[src/rtl/alu_arbiter_if.sv]
// alu_arbiter_if: bundle between the two ALU requesters, the shared ALU and
// the arbiter.
//   req_*      : per-port request channel (valid/ready, ctrl, operands)
//   alu_*      : operands to the shared combinational ALU and its result
//   rsp_*      : per-port response channel, with a shared data bus
//   busy       : arbiter holds an operation or an unreturned result
// Modports: master = requesters plus the ALU side (the environment),
//           slave  = the arbiter.
interface alu_arbiter_if #(
  parameter int XLEN = 32
);
  logic [1:0]            req_valid;
  logic [1:0]            req_ready;
  logic [1:0][31:0]      req_alu_ctrl;
  logic [1:0][XLEN-1:0]  req_a;
  logic [1:0][XLEN-1:0]  req_b;
  logic [31:0]           alu_ctrl;
  logic [XLEN-1:0]       alu_a;
  logic [XLEN-1:0]       alu_b;
  logic [XLEN-1:0]       alu_result;
  logic [1:0]            rsp_valid;
  logic [1:0]            rsp_ready;
  logic [XLEN-1:0]       rsp_data;
  logic                  busy;

  modport master (
    output req_valid, req_alu_ctrl, req_a, req_b, rsp_ready, alu_result,
    input  req_ready, alu_ctrl, alu_a, alu_b, rsp_valid, rsp_data, busy
  );

  modport slave (
    input  req_valid, req_alu_ctrl, req_a, req_b, rsp_ready, alu_result,
    output req_ready, alu_ctrl, alu_a, alu_b, rsp_valid, rsp_data, busy
  );
endinterface

[src/rtl/alu_arbiter.sv]
// alu_arbiter: shares one combinational integer ALU between two requesters.
// Port 0 is the execute-stage integer/branch path; port 1 is the address/aux path.
// Requests are granted round-robin. The operands are held in the OP stage for one
// cycle while they drive the ALU, then the ALU result is captured into the RES stage
// and returned to the port that owns it.
// Ports:
//   clk   : clock, all state on the rising edge
//   rst_n : synchronous active-low reset
//   bus   : alu_arbiter_if.slave (request, ALU and response channels, busy)
module alu_arbiter #(
  parameter int XLEN = 32
) (
  input logic         clk,
  input logic         rst_n,
  alu_arbiter_if.slave bus
);

  logic            op_v;
  logic            op_own;
  logic [31:0]     op_ctrl;
  logic [XLEN-1:0] op_a;
  logic [XLEN-1:0] op_b;
  logic            res_v;
  logic            res_own;
  logic [XLEN-1:0] res_data;
  logic            last_grant;

  logic            res_drain;
  logic            op_adv;
  logic            accept_en;
  logic            grant_v;
  logic            grant;
  logic [1:0]      ready;
  logic            accept;

  // Only the owning port's rsp_ready can retire the result.
  assign res_drain = res_v & bus.rsp_ready[res_own];
  assign op_adv    = op_v & (~res_v | res_drain);
  assign accept_en = ~op_v | op_adv;

  // With both ports valid, the port that did not win the last accept goes first.
  assign grant_v = |bus.req_valid;
  assign grant   = (bus.req_valid == 2'b11) ? ~last_grant : bus.req_valid[1];

  assign ready  = (rst_n & accept_en & grant_v) ? (2'b01 << grant) : 2'b00;
  assign accept = |(bus.req_valid & ready);

  assign bus.req_ready = ready;
  assign bus.alu_ctrl  = op_v ? op_ctrl : 32'd0;
  assign bus.alu_a     = op_v ? op_a : '0;
  assign bus.alu_b     = op_v ? op_b : '0;
  assign bus.rsp_valid = res_v ? (2'b01 << res_own) : 2'b00;
  assign bus.rsp_data  = res_data;
  assign bus.busy      = op_v | res_v;

  always_ff @(posedge clk) begin
    if (!rst_n) begin
      op_v       <= 1'b0;
      op_own     <= 1'b0;
      op_ctrl    <= 32'd0;
      op_a       <= '0;
      op_b       <= '0;
      res_v      <= 1'b0;
      res_own    <= 1'b0;
      res_data   <= '0;
      last_grant <= 1'b1;
    end else begin
      if (accept) begin
        op_ctrl    <= bus.req_alu_ctrl[grant];
        op_a       <= bus.req_a[grant];
        op_b       <= bus.req_b[grant];
        op_own     <= grant;
        last_grant <= grant;
      end
      // Accept and advance can happen on the same edge, so OP stays full.
      op_v <= accept | (op_v & ~op_adv);
      if (op_adv) begin
        res_data <= bus.alu_result;
        res_own  <= op_own;
        res_v    <= 1'b1;
      end else if (res_drain) begin
        res_v <= 1'b0;
      end
    end
  end

endmodule

[src/flat_wrapper.sv]
// flat-port wrapper written by rule: the top's interface ports become plain ports
module alu_arbiter_flat 
#(
  parameter int XLEN = 32
)
  (clk, rst_n, bus_req_valid, bus_req_alu_ctrl, bus_req_a, bus_req_b, bus_rsp_ready, bus_alu_result, bus_req_ready, bus_alu_ctrl, bus_alu_a, bus_alu_b, bus_rsp_valid, bus_rsp_data, bus_busy);
  alu_arbiter_if #(.XLEN(XLEN)) bus_i ();
  input logic clk;
  input logic rst_n;
  input wire logic [$bits(bus_i.req_valid)-1:0] bus_req_valid;
  input wire logic [$bits(bus_i.req_alu_ctrl)-1:0] bus_req_alu_ctrl;
  input wire logic [$bits(bus_i.req_a)-1:0] bus_req_a;
  input wire logic [$bits(bus_i.req_b)-1:0] bus_req_b;
  input wire logic [$bits(bus_i.rsp_ready)-1:0] bus_rsp_ready;
  input wire logic [$bits(bus_i.alu_result)-1:0] bus_alu_result;
  output wire logic [$bits(bus_i.req_ready)-1:0] bus_req_ready;
  output wire logic [$bits(bus_i.alu_ctrl)-1:0] bus_alu_ctrl;
  output wire logic [$bits(bus_i.alu_a)-1:0] bus_alu_a;
  output wire logic [$bits(bus_i.alu_b)-1:0] bus_alu_b;
  output wire logic [$bits(bus_i.rsp_valid)-1:0] bus_rsp_valid;
  output wire logic [$bits(bus_i.rsp_data)-1:0] bus_rsp_data;
  output wire logic [$bits(bus_i.busy)-1:0] bus_busy;
  assign bus_i.req_valid = bus_req_valid;
  assign bus_i.req_alu_ctrl = bus_req_alu_ctrl;
  assign bus_i.req_a = bus_req_a;
  assign bus_i.req_b = bus_req_b;
  assign bus_i.rsp_ready = bus_rsp_ready;
  assign bus_i.alu_result = bus_alu_result;
  assign bus_req_ready = bus_i.req_ready;
  assign bus_alu_ctrl = bus_i.alu_ctrl;
  assign bus_alu_a = bus_i.alu_a;
  assign bus_alu_b = bus_i.alu_b;
  assign bus_rsp_valid = bus_i.rsp_valid;
  assign bus_rsp_data = bus_i.rsp_data;
  assign bus_busy = bus_i.busy;
  alu_arbiter #(.XLEN(XLEN)) u_core (.clk(clk), .rst_n(rst_n), .bus(bus_i));
endmodule
[config.mk]
export PLATFORM = ihp-sg13g2
export DESIGN_NAME = alu_arbiter_flat
export DESIGN_NICKNAME = d
export VERILOG_FILES = /design/src/rtl/alu_arbiter_if.sv /design/src/rtl/alu_arbiter.sv /design/src/flat_wrapper.sv
export SDC_FILE = /design/constraint.sdc
export NUM_CORES = 1
export LEC_CHECK = 0
export BUFFER_PORTS_ARGS = -buffer_cell sg13g2_buf_2
export CORE_AREA = 18 18 204 161
export CTS_CLUSTER_DIAMETER = 150
export CTS_CLUSTER_SIZE = 4
export DETAILED_ROUTE_END_ITERATION = 10
export DIE_AREA = 0 0 222 179
export PLACE_DENSITY = 0.95
export SETUP_SLACK_MARGIN = 0.15
export SYNTH_ARGS = -nofsm -noshare
export SYNTH_HDL_FRONTEND = slang
export SYNTH_SLANG_ARGS = --single-unit
[constraint.sdc]
create_clock -name clk -period 2 [get_ports clk]
set_input_delay 0.2 -clock clk [delete_from_list [all_inputs] [get_ports clk]]
set_output_delay 0.2 -clock clk [all_outputs]
set_load 0.02 [all_outputs]
==> summary.md, run 1 <==
| Metric | Value |
|---|---|
| Status | complete, but fails checks |
| Violated checks | max-fanout violations |
| Final hold viol count | 0 |
| Most frequent CP cell | buf_1 |
| Top post-synthesis cells by area | dfrbpq_1 47%, mux2_1 13%, a21o_1 8.8%, nand2_1 6.8%, a21oi_1 6.5% |
| Most frequent cells in the layout | 367 x buf_2, 133 x dfrbpq_1, 133 x tiehi, 129 x nand2_1, 121 x buf_1 |
| Synthesized flop and latch total | 133 |
| CORE AREA | 25980 sq um |
| Non-Filler Instances | 1425 |
| Pwr Density | 416.0 nW/um^2 |
| Slowest stage delay, CP | 0.20 ns |
| Total Routed Length | 42660 microns |
| Clock slew at reported path FFs | 0.02 ns |
| Metal4 usage | 1.289% |
| DR WL/cell | 29.94 microns |
| Max-fanout violation count | 1 |
| Placed Cells | 1359 |
| Cell area after synthesis | 13780 sq um |
| Vias after detailed routing | 8136 |
| Vias/cell | 5.709 |
| Syn_area_per_cell | 16.80 sq um |
| Initial cell density of the core | 53.03% |
| Gate Count Post-Synth | 820 |
| Gr ovfl total | 0 |
| Metal2 GRT Util | 34.94% |
| CTS tree | built |
| Setup TNS | 0 ns |
| Crit share post-route | 82.81% |
| Die area | 39740 sq um |
| Cells on Worst Hold Path | 3 |
| Die X | 222 microns |
| Sinks on Clock Net | 133 |
| Antenna-violating nets left | 0 |
| Sequential share of the synthesized area | 47.29% |
| Minimum clock period | 1.656 ns |
| Synth area leader | dfrbpq_1 |
| Hold Startpoint | bus_alu_result[28] |
| Routability cong. | 0.6002 |
| Internal | 6.681 mW |
| Hold Crit Class | in -> reg |
| All-Layer GR Usage | 13.75% |
| Tap cells | 0 |
| R2R cell count | 8 |
| Antenna violations before repair | 0 |
| Metal2 Wirelength | 22080 microns |
| Leakage | 548.8 nW |
| Area after DPL | 18190 sq um |
| CP top delay family | buffers and inverters |
| Worst R2R Start | u_core.res_own$_SDFFE_PN0P_ |
| Metal4 routed WL | 2665 microns |
| PortBufs | 362 |
| Worst Skew | 0.008137 ns |
| Flop pwr share | 47.3% |
| Worst-Skew Late Latency | 0.37 ns |
| DR WL Metal3 | 17900 microns |
| Critical Path Start | u_core.op_v$_SDFF_PN0_ |
| Io pins | 363 |
| Final setup vio count | 0 |
| Combinational Power Share | 11.6% |
| Worst path required time | 1.80 ns |
| Clock Path Buffers | 3 |
| Worst-Margin Slew | 0.2307 ns |
| Root buffer cell | buf_8 |
| Post-CTS setup buffers | 0 |
| GR Util Metal3 | 20.52% |
| # DRC | 0 |
| DRT iter0 DRCs | 529 |
| Final core occ | 76.69% |
| # diodes | 0 |
| Worst IR drop on VDD | 0.01684 V |
| Detail Placement HPWL | 31000 microns |
| Top cell type's share of synthesized area | 47.29% |
| Place WS | 0.4516 ns |
| TritonCTS buffer count | 49 |
| Fin area | 19920 sq um |
| CTS H-Tree Depth | 5 |
| CP Data Arrival Time | 1.46 ns |
| Max-cap violations | 0 |
| Final nets | 1652 |
| Final Max Tran Viols | 0 |
| Crit path depth | 6 |
| Slew margin rel. | 90.80% |
| Fmax | 603.8 MHz |
| DR pass1 iterations | 4 |
| Die height | 179 microns |
| First-pass GRT wire length | 61910 microns |
| Pin count of the biggest net entering global routing | 17 |
| GR peak layer | Metal2 |
| Fraction of layout cells with a size suffix above 1 | 29.40% |
| Sw frac | 19.38% |
| Switch Pwr | 1.606 mW |
| Cell variety after synth | 21 |
| Clock Power Share | 41.1% |
| Worst setup path category | reg -> out |
| Most used DFF post-synth | dfrbpq_1 |
| Rows | 37 |
| Min setup slack post-route | 0.3438 ns |
| Worst path cell trace | buf_2 -> buf_1 -> buf_1 -> buf_1 -> and2_1 -> buf_2 |
| Worst path buffer plus inverter count | 5 |
| Vias in the first global route | 8252 |
| Syn-to-layout area delta | 44.60% |
| Setup crit end kind | primary output |
| Commonest non-fill, non-tap cell in the layout | buf_2 |
| CP startpoint kind | register |
| RSZ-0062 raised after global routing | no |
| Critical path's slowest cell | dfrbpq_1 |
| YS warnings | 1 |
| Max Fanout on Critical Path | 8 |
-- worst min-delay path: cells and delay by family --
family                 cells  cell delay (ns)
AO/OA/AOI/OAI              1             0.05
AND/OR/NAND/NOR            1             0.04
buffers and inverters      1             0.06
-- power groups by stage --
stage	sequential (mW)	clock, mW	combinational (mW)
CTS	3.91	3.40	0.939
global route	3.93	3.54	1.04
finish	3.92	3.41	0.965
floorplan	3.94	0	0.525
global placement	3.93	0	0.881
detailed placement	3.94	0	0.906
-- cells in the mapped netlist (2+ instances only) --
cell / n
nor2_1: 2
dfrbpq_1: 133
and2_1: 98
buf_4: 3
or2_1: 3
inv_1: 3
buf_1: 47
nand3_1: 33
mux2_1: 97
nand2_1: 129
buf_2: 26
buf_8: 7
nand2b_1: 2
o21ai_1: 36
and3_1: 2
a21oi_1: 99
a21o_1: 96
-- cell type report --
cell class / count / area (sq um)
multi-input cells: 600 / 6454
tie cells: 133 / 965.3
inverters: 3 / 16.33
flip-flops and latches: 133 / 6516
repair buffers: 502 / 4442
fillers: 1055 / 6056
clock inverters: 5 / 27.22
clock buffers: 49 / 1504
-- metrics by stage --
stage                     power [mW]  hold WS, ns
after global routing           8.510     0.003772
final                          8.288      0.02831
after floorplan                4.460       0.2746
after CTS                      8.251   0.00007658
after detailed placement       4.843       0.2797
after global placement         4.809       0.2751
-- cell families after synthesis --
kind of cell | share of synthesized area (%)
multiplexers | 12.77
AND/OR/NAND/NOR | 16.33
other | 0.05267
buffers and inverters | 5.820
AO/OA/AOI/OAI | 17.74
flip-flops | 47.29
-- sequential cells by signal (all words and copies together) (netlist names) --
name,count
u_core.res_v,1
u_core.op_b,32
u_core.op_ctrl,32
u_core.op_a,32
u_core.last_grant,1
u_core.op_own,1
u_core.res_own,1
u_core.op_v,1
u_core.bus.rsp_data,32
-- metal layers --
metal   vias up  share of wire (%)
Metal4        3                6.2
Metal2     3780                 52
Metal5        -              0.023
Metal3      371                 42
Metal1     3982                  -
-- timing repair --
action | in CTS | in global routing
gates resized for setup | 0 | 3
setup endpoints to repair | 0 | 18
hold buffers | 12 | 0
endpoints found under the hold margin | 12 | 0
-- path summary, 6_finish.rpt --
kind	end	slack, ns
worst max-delay path	bus_alu_ctrl[4]	0.34
worst min-delay path	u_core.bus.rsp_data[28]$_SDFFE_PN0P_	0.03
worst max register to register	u_core.op_ctrl[17]$_SDFFE_PN0P_	0.45
worst min register to register	u_core.bus.rsp_data[8]$_SDFFE_PN0P_	0.29
(Power assumes the default switching activity.)
==> run 2, diff against run 1 <==
Settings changed: CORE_AREA 18 18 204 161 to 18 18 211 166, DIE_AREA 0 0 222 179 to 0 0 229 184, PLACE_DENSITY 0.95 to 0.93.
Clock period 2 ns to 1.55 ns, I/O delays scaled along.
==> run 2 against run 1 <==
  * The run still ends with max-fanout violations unresolved
  * Clock power up 29%
  * Via count is 0.87% higher
  * Critical path depth is the same
  * Setup slack worse by 0.18 ns
  * Utilization decreased by 2.1 points
  * Clock skew up 0.0073 ns
  * Die area grew 6.0%
  * Wire length increased by 2.9%
  * Register-to-register slack worse by 0.26 ns
==> summary.md, run 2 (synthesis gave the netlist of run 1 again) <==
| Metric | Value |
|---|---|
| Max Fanout on Critical Path | 3 (-5) |
| First-pass GRT wire length | 63550 microns (+2.7%) |
| Clock slew at reported path FFs | 0.03 ns (about the same) |
| Vias after detailed routing | 8207 (+0.87%) |
| Hold Startpoint | bus_req_valid[1] |
| Violated checks | max-fanout violations |
| Hold Path Sink | u_core.last_grant$_SDFFE_PN1P_ |
| R2r endpoint | u_core.op_a[19]$_SDFFE_PN0P_ |
| Total Routed Length | 43900 microns (+2.9%) |
| Worst R2R Start | u_core.res_own$_SDFFE_PN0P_ |
| PortBufs | 362 (unchanged) |
| Setup crit end kind | primary output |
| Most frequent cells in the layout | 383 x buf_2, 133 x tiehi, 131 x dfrbpq_1, 129 x nand2_1, 103 x buf_1 |
| Rows | 38 (+2.7%) |
| Die X | 229 microns (+3.2%) |
| DR pass1 iterations | 5 (+1) |
| Clock Path Buffers | 3 (unchanged) |
| Pwr Density | 523.5 nW/um^2 (+26%) |
| Slew margin rel. | 91.65% (+0.85 points) |
| DRT iter0 DRCs | 555 (+4.9%) |
| CTS H-Tree Depth | 5 (unchanged) |
| All-Layer GR Usage | 13.30% (-0.45 points) |
| Crit share post-route | 89.70% |
| Hold WS | 0.03068 ns (+0.002366 ns) |
| Sinks on Clock Net | 133 (unchanged) |
| Worst-Skew Late Latency | 0.38 ns (about the same) |
| Root buffer cell | buf_8 |
| CP Data Arrival Time | 1.24 ns (-0.22 ns) |
| CTS tree | built |
| # DRC | 0 (unchanged) |
| Gr ovfl total | 0 (unchanged) |
| Antenna-violating nets left | 0 (unchanged) |
| TritonCTS buffer count | 49 (unchanged) |
| Initial cell density of the core | 49.84% (-3.2 points) |
| Antenna violations before repair | 0 (unchanged) |
| Detail Placement HPWL | 31180 microns (+0.56%) |
| Fraction of layout cells with a size suffix above 1 | 31.16% (+1.8 points) |
| Leakage | 619.8 nW (+13%) |
| Fmax | 719.3 MHz |
| Routability cong. | 0.6057 (+0.92%) |
| # diodes | 0 (unchanged) |
| Pin count of the biggest net entering global routing | 17 (unchanged) |
| Worst path required time | 1.39 ns (-0.41 ns) |
| Status | complete, but fails checks |
| Syn-to-layout area delta | 49.68% |
| FILL cells | 1172 (+11%) |
| Cells on Worst Hold Path | 3 (unchanged) |
| R2R cell count | 8 (unchanged) |
| RSZ-0062 raised after global routing | yes |
| Final nets | 1687 (+2.1%) |
| Vias in the first global route | 8304 (+0.63%) |
| DR WL/cell | 30.07 microns (+0.45%) |
| Worst IR drop on VDD | 0.008978 V (-47%) |
| Final core occ | 74.60% (-2.1 points) |
| Hold Crit Class | in -> reg |
| CORE AREA | 27650 sq um (+6.4%) |
| Final Max Tran Viols | 0 (unchanged) |
| Final setup vio count | 0 (unchanged) |
| Commonest non-fill, non-tap cell in the layout | buf_2 |
| Minimum clock period | 1.390 ns |
| Fin area | 20620 sq um (+3.5%) |
| Vias/cell | 5.621 (-1.5%) |
| Worst-Margin Slew | 0.2094 ns (-0.02134 ns) |
| Worst Skew | 0.01544 ns (+0.007306 ns) |
| Area after DPL | 18390 sq um (+1.1%) |
| Setup TNS | 0 ns (unchanged) |
| Io pins | 363 (unchanged) |
| CP startpoint kind | register |
| Tap cells | 0 (unchanged) |
| R2R Setup Slk | 0.19 ns (-0.26 ns) |
| Max-fanout violation count | 1 (unchanged) |
| Max-cap violations | 0 (unchanged) |
| Die area | 42140 sq um (+6.0%) |
| Worst setup path category | reg -> out |
| Final hold viol count | 0 (unchanged) |
| Die height | 184 microns (+2.8%) |
run 2: changes by cell type in the layout (fill, tap and decap cells not counted), sizes merged:
cell	before	now
dlygate4sd3	12	32
buf	539	554
run 2: metrics by stage:
| step | cells | power [mW] | setup slack [ns] |
|---|---|---|---|
| 3_3_place_gp | 1364 | 6.241 | 0.1985 |
| 2_1_floorplan | 952 | 5.755 | 0.4487 |
| 5_1_grt | 1460 | 11.10 | 0.09940 |
| 4_1_cts | 1456 | 10.68 | 0.1211 |
| 6_report | 1460 | 10.80 | 0.1597 |
| 3_5_place_dp | 1364 | 6.281 | 0.2060 |
run 2: worst max-delay path, cell delays in order, from the launching register on:
cell and delay (ns):
dfrbpq_2 0.19, mux2_1 0.17, nand3b_1 0.14, buf_4 0.11
buf_8 0.07, and3_2 0.11, buf_8 0.08
run 2: power breakdown:
group | internal [mW] | switching (mW)
Clock | 3.07 | 1.34
Sequential | 4.96 | 0.0949
Combinational | 0.669 | 0.663
run 2: how the worst max path moves through the flow:
stage                                            from                      endpoint  slack (ns)  cells after the start
after floorplan           u_core.res_own$_SDFFE_PN0P_  u_core.op_a[21]$_SDFFE_PN0P_        0.45                      8
after global placement         u_core.op_v$_SDFF_PN0_                  bus_alu_b[1]        0.20                      5
after detailed placement       u_core.op_v$_SDFF_PN0_                 bus_alu_b[10]        0.21                      5
after CTS                      u_core.op_v$_SDFF_PN0_                 bus_alu_b[10]        0.12                      5
after global routing           u_core.op_v$_SDFF_PN0_              bus_req_ready[1]         0.1                      6
final                     u_core.res_own$_SDFFE_PN0P_              bus_req_ready[1]        0.16                      6
run 2: repair_timing:
| action | in CTS | in global routing |
|---|---|---|
| endpoints found under the hold margin | 32 | 0 |
| setup endpoints to repair | 76 | 85 |
| setup buffers | 6 | 4 |
| gates resized for setup | 12 | 14 |
| pin swaps | 1 | 1 |
| hold buffers | 32 | 0 |
| gates cloned | 0 | 0 |
run 2: final cells by class:
class	instances	area, sq um	share of cell area [%]
Sequential cell	133	6519	31.61
Multi-Input combinational cell	600	6454	31.29
Timing Repair Buffer	537	5138	24.91
Clock buffer	49	1504	7.293
Tie cell	133	965.3	4.680
Clock inverter	5	27.22	0.1320
Inverter	3	16.33	0.07918
run 2: layer usage:
metal	GRT usage (%)	vias to the layer above	routed length, microns
Metal1	-	4048	-
Metal2	33.88	3817	23290
Metal3	20.02	340	18290
Metal4	0.8215	2	2322
Metal5	0	-	3
==> run 3, diff against run 2 <==
Settings changed: PLACE_DENSITY 0.93 to 0.89.
==> run 3 against run 2 <==
  * The run still ends with max-fanout violations unresolved
  * Sequential share of layout area decreased by 0.059 points
  * Combinational power about the same
  * Worst hold slack improved by 0.026 ns
  * Sequential power about the same
  * Critical path depth unchanged
  * Design area increased by 0.16%
  * Via count decreased by 0.89%
  * Power about the same
  * Highest routed layer unchanged
==> summary.md, run 3 (synthesis gave the netlist of run 1 again) <==
| Metric | Value |
|---|---|
| Status | complete, but fails checks |
| Violated checks | max-fanout violations |
| Slew margin rel. | 90.92% (-0.73 points) |
| Vias in the first global route | 8349 (+0.54%) |
| Crit share post-route | 89.75% (about the same) |
| CTS H-Tree Depth | 5 (unchanged) |
| CP Data Arrival Time | 1.24 ns (about the same) |
| Initial cell density of the core | 49.84% (unchanged) |
| Die X | 229 microns (unchanged) |
| Die height | 184 microns (unchanged) |
| Clock Path Buffers | 3 (unchanged) |
| Root buffer cell | buf_8 |
| Place WS | 0.1231 ns (-0.08294 ns) |
| All-Layer GR Usage | 13.37% (+0.074 points) |
| Gr ovfl total | 0 (unchanged) |
| Fmax | 718.8 MHz (about the same) |
| Sinks on Clock Net | 133 (unchanged) |
| Io pins | 363 (unchanged) |
| Vias after detailed routing | 8134 (-0.89%) |
| CP startpoint kind | register |
| Worst setup path category | reg -> out |
| PortBufs | 362 (unchanged) |
| CTS tree | built |
| First-pass GRT wire length | 63870 microns (+0.50%) |
| Detail Placement HPWL | 31020 microns (-0.52%) |
| DR WL Metal3 | 18340 microns (+0.31%) |
| Minimum clock period | 1.391 ns (+0.0008620 ns) |
| Setup TNS | 0 ns (unchanged) |
| Leakage | 626.5 nW (+1.1%) |
| R2R Setup Slk | 0.18 ns (about the same) |
| Antenna-violating nets left | 0 (unchanged) |
| Max-fanout violation count | 1 (unchanged) |
| Vias/cell | 5.567 (-0.96%) |
| Pwr Density | 522.6 nW/um^2 (-0.17%) |
| Antenna violations before repair | 0 (unchanged) |
| TritonCTS buffer count | 49 (unchanged) |
| Metal2 Wirelength | 23930 microns (+2.7%) |
| Worst-Skew Late Latency | 0.38 ns (about the same) |
| Die area | 42140 sq um (unchanged) |
| Hold WS | 0.05697 ns (+0.02629 ns) |
| Total Routed Length | 44610 microns (+1.6%) |
| Metal4 routed WL | 2327 microns (+0.22%) |
| DR WL/cell | 30.54 microns (+1.5%) |
| Final hold viol count | 0 (unchanged) |
| DR pass1 iterations | 4 (-1) |
| Setup crit end kind | primary output |
| # diodes | 0 (unchanged) |
| Clock slew at reported path FFs | 0.03 ns (about the same) |
| Worst-Margin Slew | 0.2277 ns (+0.01827 ns) |
| DRT iter0 DRCs | 524 (-5.6%) |
| # DRC | 0 (unchanged) |
| Final core occ | 74.71% (+0.12 points) |
| Rows | 38 (unchanged) |
| Worst path required time | 1.39 ns (about the same) |
| Non-Filler Instances | 1461 (+0.068%) |
| CORE AREA | 27650 sq um (unchanged) |
| Min setup slack post-route | 0.1588 ns (-0.0008620 ns) |
| Most frequent cells in the layout | 394 x buf_2, 133 x tiehi, 132 x dfrbpq_1, 129 x nand2_1, 99 x a21oi_1 |
| Final nets | 1688 (+0.059%) |
| Placed Cells | 1362 (-0.15%) |
| Pin count of the biggest net entering global routing | 17 (unchanged) |
| RSZ-0062 raised after global routing | yes |
| Routability cong. | 0.6094 (+0.61%) |
| Fraction of layout cells with a size suffix above 1 | 31.90% (+0.73 points) |
| Worst IR drop on VDD | 0.01550 V (+73%) |
| Hold Crit Class | in -> reg |
| Max-cap violations | 0 (unchanged) |
| Worst Skew | 0.01565 ns (+0.0002062 ns) |
| Final Max Tran Viols | 0 (unchanged) |
| Commonest non-fill, non-tap cell in the layout | buf_2 |
| Final setup vio count | 0 (unchanged) |
| Syn-to-layout area delta | 49.92% |
| Tap cells | 0 (unchanged) |
| Max Fanout on Critical Path | 3 (unchanged) |
-- run 3: cell types whose count changed in the layout (fill, tap and decap cells not counted) --
cell | previous run | this run
buf_1 | 103 | 92
buf_2 | 383 | 394
dfrbpq_2 | 2 | 1
dfrbpq_1 | 131 | 132
buf_4 | 6 | 7
-- run 3: worst max-delay path, cell delays in order (launching register included) --
cell      delay, ns
dfrbpq_2       0.18
mux2_1         0.17
nand3b_1       0.14
buf_2          0.12
buf_8          0.08
and3_2         0.10
buf_8          0.08
-- run 3: where the power goes --
part	total (mW)	internal, mW	switching, mW
registers	5.05	4.96	0.0935
clock network	4.40	3.07	1.33
logic	1.34	0.672	0.669
total	10.8	8.70	2.09
-- run 3: cell type report --
type                    instances  area [sq um]
clock buffers                  49          1504
clock inverters                 5         27.22
fillers                      1139          6991
inverters                       3         16.33
multi-input cells             600          6454
flip-flops and latches        133          6517
tie cells                     133         965.3
repair buffers                538          5173
-- run 3: what timing repair did --
action,4_1_cts,5_1_grt
resized for setup,16,37
setup buffers,8,5
hold endpoints to repair,32,0
hold buffers,32,0
pin swaps,1,0
endpoints found under the setup margin,71,141
-- run 3: final timing paths --
| kind | start | endpoint | depth (start not counted) |
|---|---|---|---|
| setup / recovery | u_core.res_own$_SDFFE_PN0P_ | bus_req_ready[1] | 6 |
| hold / removal | bus_req_valid[0] | u_core.op_own$_SDFFE_PN0P_ | 3 |
| setup reg to reg | u_core.res_own$_SDFFE_PN0P_ | u_core.op_b[19]$_SDFFE_PN0P_ | 9 |
| hold reg to reg | u_core.bus.rsp_data[4]$_SDFFE_PN0P_ | u_core.bus.rsp_data[4]$_SDFFE_PN0P_ | 2 |
-- run 3: per-stage QoR --
step           cell area [sq um]  total power [mW]
3_5_place_dp               18280             6.260
6_report                   20660             10.80
2_1_floorplan              14740             5.755
4_1_cts                    20450             10.68
5_1_grt                    20660             11.10
3_3_place_gp               18270             6.221
-- run 3: routing by layer --
layer   vias to the layer above  part of all wire, %  global-route usage [%]
Metal1                     4055                    -                       -
Metal2                     3778                   54                   34.22
Metal3                      298                   41                   19.91
Metal4                        3                  5.2                  0.9463
Metal5                        -                0.036                       0
